<file path="config.mk">
export PLATFORM = ihp-sg13g2
export DESIGN_NAME = conv2d_stream_flat
export DESIGN_NICKNAME = d
export VERILOG_FILES = /design/src/rtl/conv2d_stream_if.sv /design/src/rtl/conv2d_stream.sv /design/src/flat_wrapper.sv
export SDC_FILE = /design/constraint.sdc
export NUM_CORES = 2
export LEC_CHECK = 0
export ABC_AREA = 1
export BUFFER_PORTS_ARGS = -buffer_cell sg13g2_buf_2
export CORE_MARGIN = 30
export CORE_UTILIZATION = 25
export CTS_CLUSTER_SIZE = 6
export DETAILED_ROUTE_END_ITERATION = 12
export HOLD_SLACK_MARGIN = 0.15
export SETUP_SLACK_MARGIN = 0.3
export SLEW_MARGIN = 30
export SYNTH_ARGS = -nofsm -noshare
export SYNTH_HDL_FRONTEND = slang
export SYNTH_SLANG_ARGS = --single-unit
</file>
<file path="constraint.sdc">
create_clock -name i_clk -period 9.22 [get_ports i_clk]
set_input_delay 0.922 -clock i_clk [delete_from_list [all_inputs] [get_ports i_clk]]
set_output_delay 0.922 -clock i_clk [all_outputs]
set_load 0.005 [all_outputs]
</file>
<file path="src/rtl/conv2d_stream_if.sv">
// Column-stream bus between the column feeder and conv2d_stream.
// The feeder drives the master side; the convolution engine is the slave.
interface conv2d_stream_if #(
  parameter int BIT_LEN  = 8,
  parameter int K_LEN    = 3,
  parameter int CONV_LEN = 20
);
  logic                       i_valid;
  logic                       i_selecK_I;
  logic [K_LEN*BIT_LEN-1:0]   i_data;
  logic signed [CONV_LEN-1:0] o_data;
  logic                       o_valid;
  logic                       o_kernel_ready;
  logic                       o_err;

  modport master (
    output i_valid, i_selecK_I, i_data,
    input  o_data, o_valid, o_kernel_ready, o_err
  );

  modport slave (
    input  i_valid, i_selecK_I, i_data,
    output o_data, o_valid, o_kernel_ready, o_err
  );
endinterface

</file>
<file path="src/rtl/conv2d_stream.sv">
// Streaming K_LEN x K_LEN signed convolution: kernel/window capture, product stage, adder-tree stage.
// Optional macro CONV_RELU_EN clamps negative results to zero in the output stage.
module conv2d_stream #(
  parameter int BIT_LEN  = 8,
  parameter int K_LEN    = 3,
  parameter int CONV_LEN = 20
) (
  input  logic            i_clk,
  input  logic            i_reset,
  conv2d_stream_if.slave  bus
);

  localparam int PW = 2 * BIT_LEN;
  localparam int NP = K_LEN * K_LEN;
  localparam int CW = $clog2(K_LEN + 1);

  typedef enum logic [1:0] {K_LOAD, I_FILL, I_RUN} state_t;

  state_t                     state_q;
  logic [CW-1:0]              kcnt_q;
  logic [CW-1:0]              icnt_q;
  logic                       ready_q;
  logic                       issue_q;
  logic                       err_pend_q;
  logic                       prod_valid_q;
  logic                       o_valid_q;
  logic                       o_err_q;
  logic signed [CONV_LEN-1:0] o_data_q;
  logic signed [BIT_LEN-1:0]  kern_q [K_LEN][K_LEN];
  logic signed [BIT_LEN-1:0]  win_q  [K_LEN][K_LEN];
  logic signed [BIT_LEN-1:0]  col_in [K_LEN];
  logic signed [PW-1:0]       prod_q [NP];
  logic signed [CONV_LEN-1:0] sum_d;
  logic signed [CONV_LEN-1:0] data_d;

  genvar gi, gj;

  generate
    for (gi = 0; gi < K_LEN; gi++) begin : g_unpack
      assign col_in[gi] = bus.i_data[gi*BIT_LEN +: BIT_LEN];
    end
  endgenerate

  // Control: kernel collection, window shifting and result issue.
  always_ff @(posedge i_clk) begin
    if (i_reset) begin
      state_q    <= K_LOAD;
      kcnt_q     <= '0;
      icnt_q     <= '0;
      ready_q    <= 1'b0;
      issue_q    <= 1'b0;
      err_pend_q <= 1'b0;
      for (int c = 0; c < K_LEN; c++) begin
        for (int r = 0; r < K_LEN; r++) begin
          kern_q[c][r] <= '0;
          win_q[c][r]  <= '0;
        end
      end
    end else begin
      issue_q    <= 1'b0;
      err_pend_q <= 1'b0;
      if (bus.i_valid) begin
        if (!bus.i_selecK_I) begin
          if (state_q == K_LOAD) begin
            for (int c = 0; c < K_LEN; c++) begin
              if (kcnt_q == CW'(c)) begin
                for (int r = 0; r < K_LEN; r++) kern_q[c][r] <= col_in[r];
              end
            end
            if (kcnt_q == CW'(K_LEN - 1)) begin
              state_q <= I_FILL;
              ready_q <= 1'b1;
              kcnt_q  <= '0;
              icnt_q  <= '0;
            end else begin
              kcnt_q <= kcnt_q + 1'b1;
            end
          end else begin
            // A kernel column mid-image restarts the kernel; the window becomes stale.
            for (int r = 0; r < K_LEN; r++) kern_q[0][r] <= col_in[r];
            kcnt_q  <= CW'(1);
            icnt_q  <= '0;
            ready_q <= 1'b0;
            state_q <= K_LOAD;
          end
        end else if (state_q == K_LOAD) begin
          err_pend_q <= 1'b1;
        end else begin
          for (int c = 0; c < K_LEN - 1; c++) begin
            for (int r = 0; r < K_LEN; r++) win_q[c][r] <= win_q[c+1][r];
          end
          for (int r = 0; r < K_LEN; r++) win_q[K_LEN-1][r] <= col_in[r];
          if (state_q == I_FILL) begin
            icnt_q <= icnt_q + 1'b1;
            if (icnt_q == CW'(K_LEN - 1)) begin
              state_q <= I_RUN;
              issue_q <= 1'b1;
            end
          end else begin
            issue_q <= 1'b1;
          end
        end
      end
    end
  end

  generate
    for (gi = 0; gi < K_LEN; gi++) begin : g_col
      for (gj = 0; gj < K_LEN; gj++) begin : g_row
        logic signed [PW-1:0] a_ext;
        logic signed [PW-1:0] b_ext;
        assign a_ext = PW'(win_q[gi][gj]);
        assign b_ext = PW'(kern_q[gi][gj]);
        always_ff @(posedge i_clk) begin
          if (i_reset) prod_q[gi*K_LEN+gj] <= '0;
          else         prod_q[gi*K_LEN+gj] <= a_ext * b_ext;
        end
      end
    end
  endgenerate

  always_comb begin
    sum_d = '0;
    for (int i = 0; i < NP; i++) sum_d = sum_d + CONV_LEN'(prod_q[i]);
  end

`ifdef CONV_RELU_EN
  assign data_d = sum_d[CONV_LEN-1] ? '0 : sum_d;
`else
  assign data_d = sum_d;
`endif

  always_ff @(posedge i_clk) begin
    if (i_reset) begin
      prod_valid_q <= 1'b0;
      o_valid_q    <= 1'b0;
      o_err_q      <= 1'b0;
      o_data_q     <= '0;
    end else begin
      prod_valid_q <= issue_q;
      o_valid_q    <= prod_valid_q;
      o_err_q      <= err_pend_q;
      if (prod_valid_q) o_data_q <= data_d;
    end
  end

  assign bus.o_data         = o_data_q;
  assign bus.o_valid        = o_valid_q;
  assign bus.o_kernel_ready = ready_q;
  assign bus.o_err          = o_err_q;

endmodule

</file>
<file path="src/flat_wrapper.sv">
// flat-port wrapper written by rule: the top's interface ports become plain ports
module conv2d_stream_flat 
#(
  parameter int BIT_LEN  = 8,
  parameter int K_LEN    = 3,
  parameter int CONV_LEN = 20
)
  (i_clk, i_reset, bus_i_valid, bus_i_selecK_I, bus_i_data, bus_o_data, bus_o_valid, bus_o_kernel_ready, bus_o_err);
  conv2d_stream_if #(.BIT_LEN(BIT_LEN), .K_LEN(K_LEN), .CONV_LEN(CONV_LEN)) bus_i ();
  input  logic i_clk;
  input  logic i_reset;
  input wire logic [$bits(bus_i.i_valid)-1:0] bus_i_valid;
  input wire logic [$bits(bus_i.i_selecK_I)-1:0] bus_i_selecK_I;
  input wire logic [$bits(bus_i.i_data)-1:0] bus_i_data;
  output wire logic [$bits(bus_i.o_data)-1:0] bus_o_data;
  output wire logic [$bits(bus_i.o_valid)-1:0] bus_o_valid;
  output wire logic [$bits(bus_i.o_kernel_ready)-1:0] bus_o_kernel_ready;
  output wire logic [$bits(bus_i.o_err)-1:0] bus_o_err;
  assign bus_i.i_valid = bus_i_valid;
  assign bus_i.i_selecK_I = bus_i_selecK_I;
  assign bus_i.i_data = bus_i_data;
  assign bus_o_data = bus_i.o_data;
  assign bus_o_valid = bus_i.o_valid;
  assign bus_o_kernel_ready = bus_i.o_kernel_ready;
  assign bus_o_err = bus_i.o_err;
  conv2d_stream #(.BIT_LEN(BIT_LEN), .K_LEN(K_LEN), .CONV_LEN(CONV_LEN)) u_core (.i_clk(i_clk), .i_reset(i_reset), .bus(bus_i));
endmodule
</file>
==> results.json <==
{
  "cts_made_buffers": 63,
  "power_density_nw_per_um2": 50.3,
  "final_max_slew_viol_count": 0,
  "hold_violations": 0,
  "drive_above_1_share_pct": 3.19,
  "max_slew.worst_pin.slew_ns": 0.620,
  "cp_common_cell": "nand2_2",
  "skew_ns": 0.0180,
  "start_util_pct": 25.2,
  "grt_setup_unrepaired": "no",
  "period_needed_ns": 3.90,
  "slowest_delay_ns": 0.23,
  "post_drt_wl_per_cell_um": 22.1,
  "worstPathRequired_ns": 9.40,
  "start_kind": "flop",
  "cts_root_buf": "buf_16",
  "ir_drop_uv": 2290,
  "crit_arrival_ns": 4.08,
  "fin_cells": 6339,
  "cts_buffer_depth": 3,
  "dieArea_um2": 337000,
  "fmax_ghz": 0.256,
  "drv_fanout": 0,
  "pwr-share-clk_pct": 42.1,
  "antenna_found_initial": 7,
  "route.detailed.vias_per_inst": 5.57,
  "ys_seq_area_share_pct": 23.1,
  "io_buffer_count": 50,
  "pre_cts_ws_ns": 5.31,
  "wirelength_um": 140000,
  "p_total_mw": 3.66,
  "layout_setup_ws_ns": 5.32,
  "p_int_mw": 2.99,
  "core_area_um2": 269000,
  "overflow": 0,
  "finalSetupViolations": 0,
  "p_switching_mw": 0.658,
  "grt_pass1_wl_um": 219000,
  "relSlewSlack_pct": 75.3,
  "clk_latency_ns": 0.30,
  "design_area_um2": 72900,
  "cpMaxStageDelayCell": "dfrbpq_1",
  "setup_tns_ns": 0,
  "cts_num_sinks": 320,
  "placed_area_um2": 69900,
  "antenna_left": 0,
  "synth_area_per_cell_um2": 11.4,
  "drtPass1Iterations": 5,
  "grt_usage_pct": 5.29,
  "combPwrFrac_pct": 5.8,
  "tap-cell-count": 0,
  "num_antenna_cells": 0,
  "hold_slack_ns": 0.255,
  "end_kind": "flop",
  "cts_resized": 0,
  "syn-cell-area_um2": 67700,
  "cts.reportedPaths.clkPinSlew_ns": 0.02,
  "ys_seq_elements": 320,
  "gp_congestion": 0.475,
  "htree_levels": 3,
  "ctsHoldBuffers": 0,
  "grt_max_degree": 9,
  "rows": 137,
  "hold_class": "reg2reg",
  "period_share_pct": 42.3,
  "status": "finished clean",
  "mostFrequentLayoutCells": "nand2_1 (1255), xnor2_1 (698), inv_1 (697), nor2_1 (474), o21ai_1 (450)",
  "maxCapViolCount": 0,
  "synthCells": 5949,
  "io_pins": 51,
  "yosysUniqueCellTypes": 34,
  "grt_pass1_vias": 34500,
  "die_x_um": 580,
  "hpwl_um": 119000,
  "final_common_cell": "nand2_1",
  "crit_fanout": 5,
  "syn_to_final_growth_pct": 7.62,
  "final_core_util_pct": 27.1,
  "p_leak_nw": 12500,
  "final_nets": 6366,
  "p_seq_share_pct": 52.1,
  "postCtsSetupRepairBufs": 0,
  "ys_warn_count": 3,
  "vias": 35300,
  "synth_flop_cell": "dfrbpq_1",
  "drtIter0Drc": 1617,
  "die_y_um": 580,
  "worstSetupPathType": "reg2reg",
  "cts_tree": "done",
  "dp_cells": 6273,
  "netSwitchingFraction_pct": 17.9,
  "drc": 0
}
[path summary, 6_finish.rpt]
path | startpoint | end | slack (ns) | cells after the start
setup / recovery | u_core.prod_q[2][1]$_SDFF_PP0_ | u_core.bus.o_data[19]$_SDFFE_PP0P_ | 5.32 | 38
hold / removal | u_core.err_pend_q$_SDFF_PP0_ | u_core.bus.o_err$_SDFF_PP0_ | 0.26 | 1
setup reg to reg | u_core.prod_q[2][1]$_SDFF_PP0_ | u_core.bus.o_data[19]$_SDFFE_PP0P_ | 5.32 | 38
hold reg to reg | u_core.err_pend_q$_SDFF_PP0_ | u_core.bus.o_err$_SDFF_PP0_ | 0.26 | 1
[metal layers]
layer   vias up  track usage (%)  routed length (µm)
Metal2    15500             13.1               74500
Metal4        2            0.124                5510
Metal3      657             8.40               60100
Metal1    19200                -                   -
Metal5        -                0                   0
[cells by family (layout without fill, tap and decap cells)]
group / after synthesis / count (layout) / share of synthesized area [%]
compound gates: 961 / 961 / 13.6
xor+xnor: 1122 / 1122 / 24.0
buf+inv: 953 / 1024 / 8.70
flops: 320 / 320 / 23.1
other cells: 1 / 320 / 0.0107
simple gates: 2592 / 2592 / 30.5
[final cells by class]
cell class,instances,area [µm²]
fill,18700,196000
clock inverter,1,10.9
sequential,320,15700
inverter,702,3830
timing repair buffer,256,1950
tie,320,2320
multi-input combinational,4675,46100
clock buffer,65,2950
[state kept, by name (all words and copies together) (netlist names)]
signal and cells:
u_core.prod_q 144, u_core.issue_q 1, u_core.bus.o_err 1, u_core.kcnt_q 2, u_core.win_q 72, u_core.bus.o_valid 1, u_core.bus.o_kernel_ready 1, u_core.icnt_q 2
u_core.err_pend_q 1, u_core.kern_q 72, u_core.prod_valid_q 1, u_core.state_q 2, u_core.bus.o_data 20
[synth_stat cells (13+ instances only)]
master    count  area share (%)
nand2_1    1255              13
xnor2_1     698              15
inv_1       697             5.6
nor2_1      474             5.1
o21ai_1     450             6.0
xor2_1      424             9.1
a21oi_1     370             5.0
dfrbpq_1    320              23
buf_1       239             2.6
nor2b_1     219             2.9
nand3_1     212             2.8
a21o_1      106             2.0
and2_1      106             1.4
nor3_1       85             1.1
nand2b_1     81             1.1
nand2_2      66             1.1
or2_1        44            0.59
a22oi_1      31            0.50
and3_1       15            0.28
nand3b_1     13            0.24
[power groups by stage]
| stage | clock network, mW | logic (mW) | registers, mW |
|---|---|---|---|
| 6_report | 1.54 | 0.213 | 1.91 |
| 3_5_place_dp | 0 | 0.211 | 1.92 |
| 2_1_floorplan | 0 | 0.165 | 1.92 |
| 5_1_grt | 1.61 | 0.240 | 1.91 |
| 3_3_place_gp | 0 | 0.207 | 1.92 |
| 4_1_cts | 1.55 | 0.212 | 1.91 |
[worst max-delay path, delay by kind of cell, from the launching register on]
family	cells	cell delay, ns
AOI/OAI and AO/OA	2	0.20
xor gates and xnor gates	5	0.78
DFF	1	0.23
and+or+nand+nor	31	2.57
Note: power is estimated with default switching activity, not from simulation.
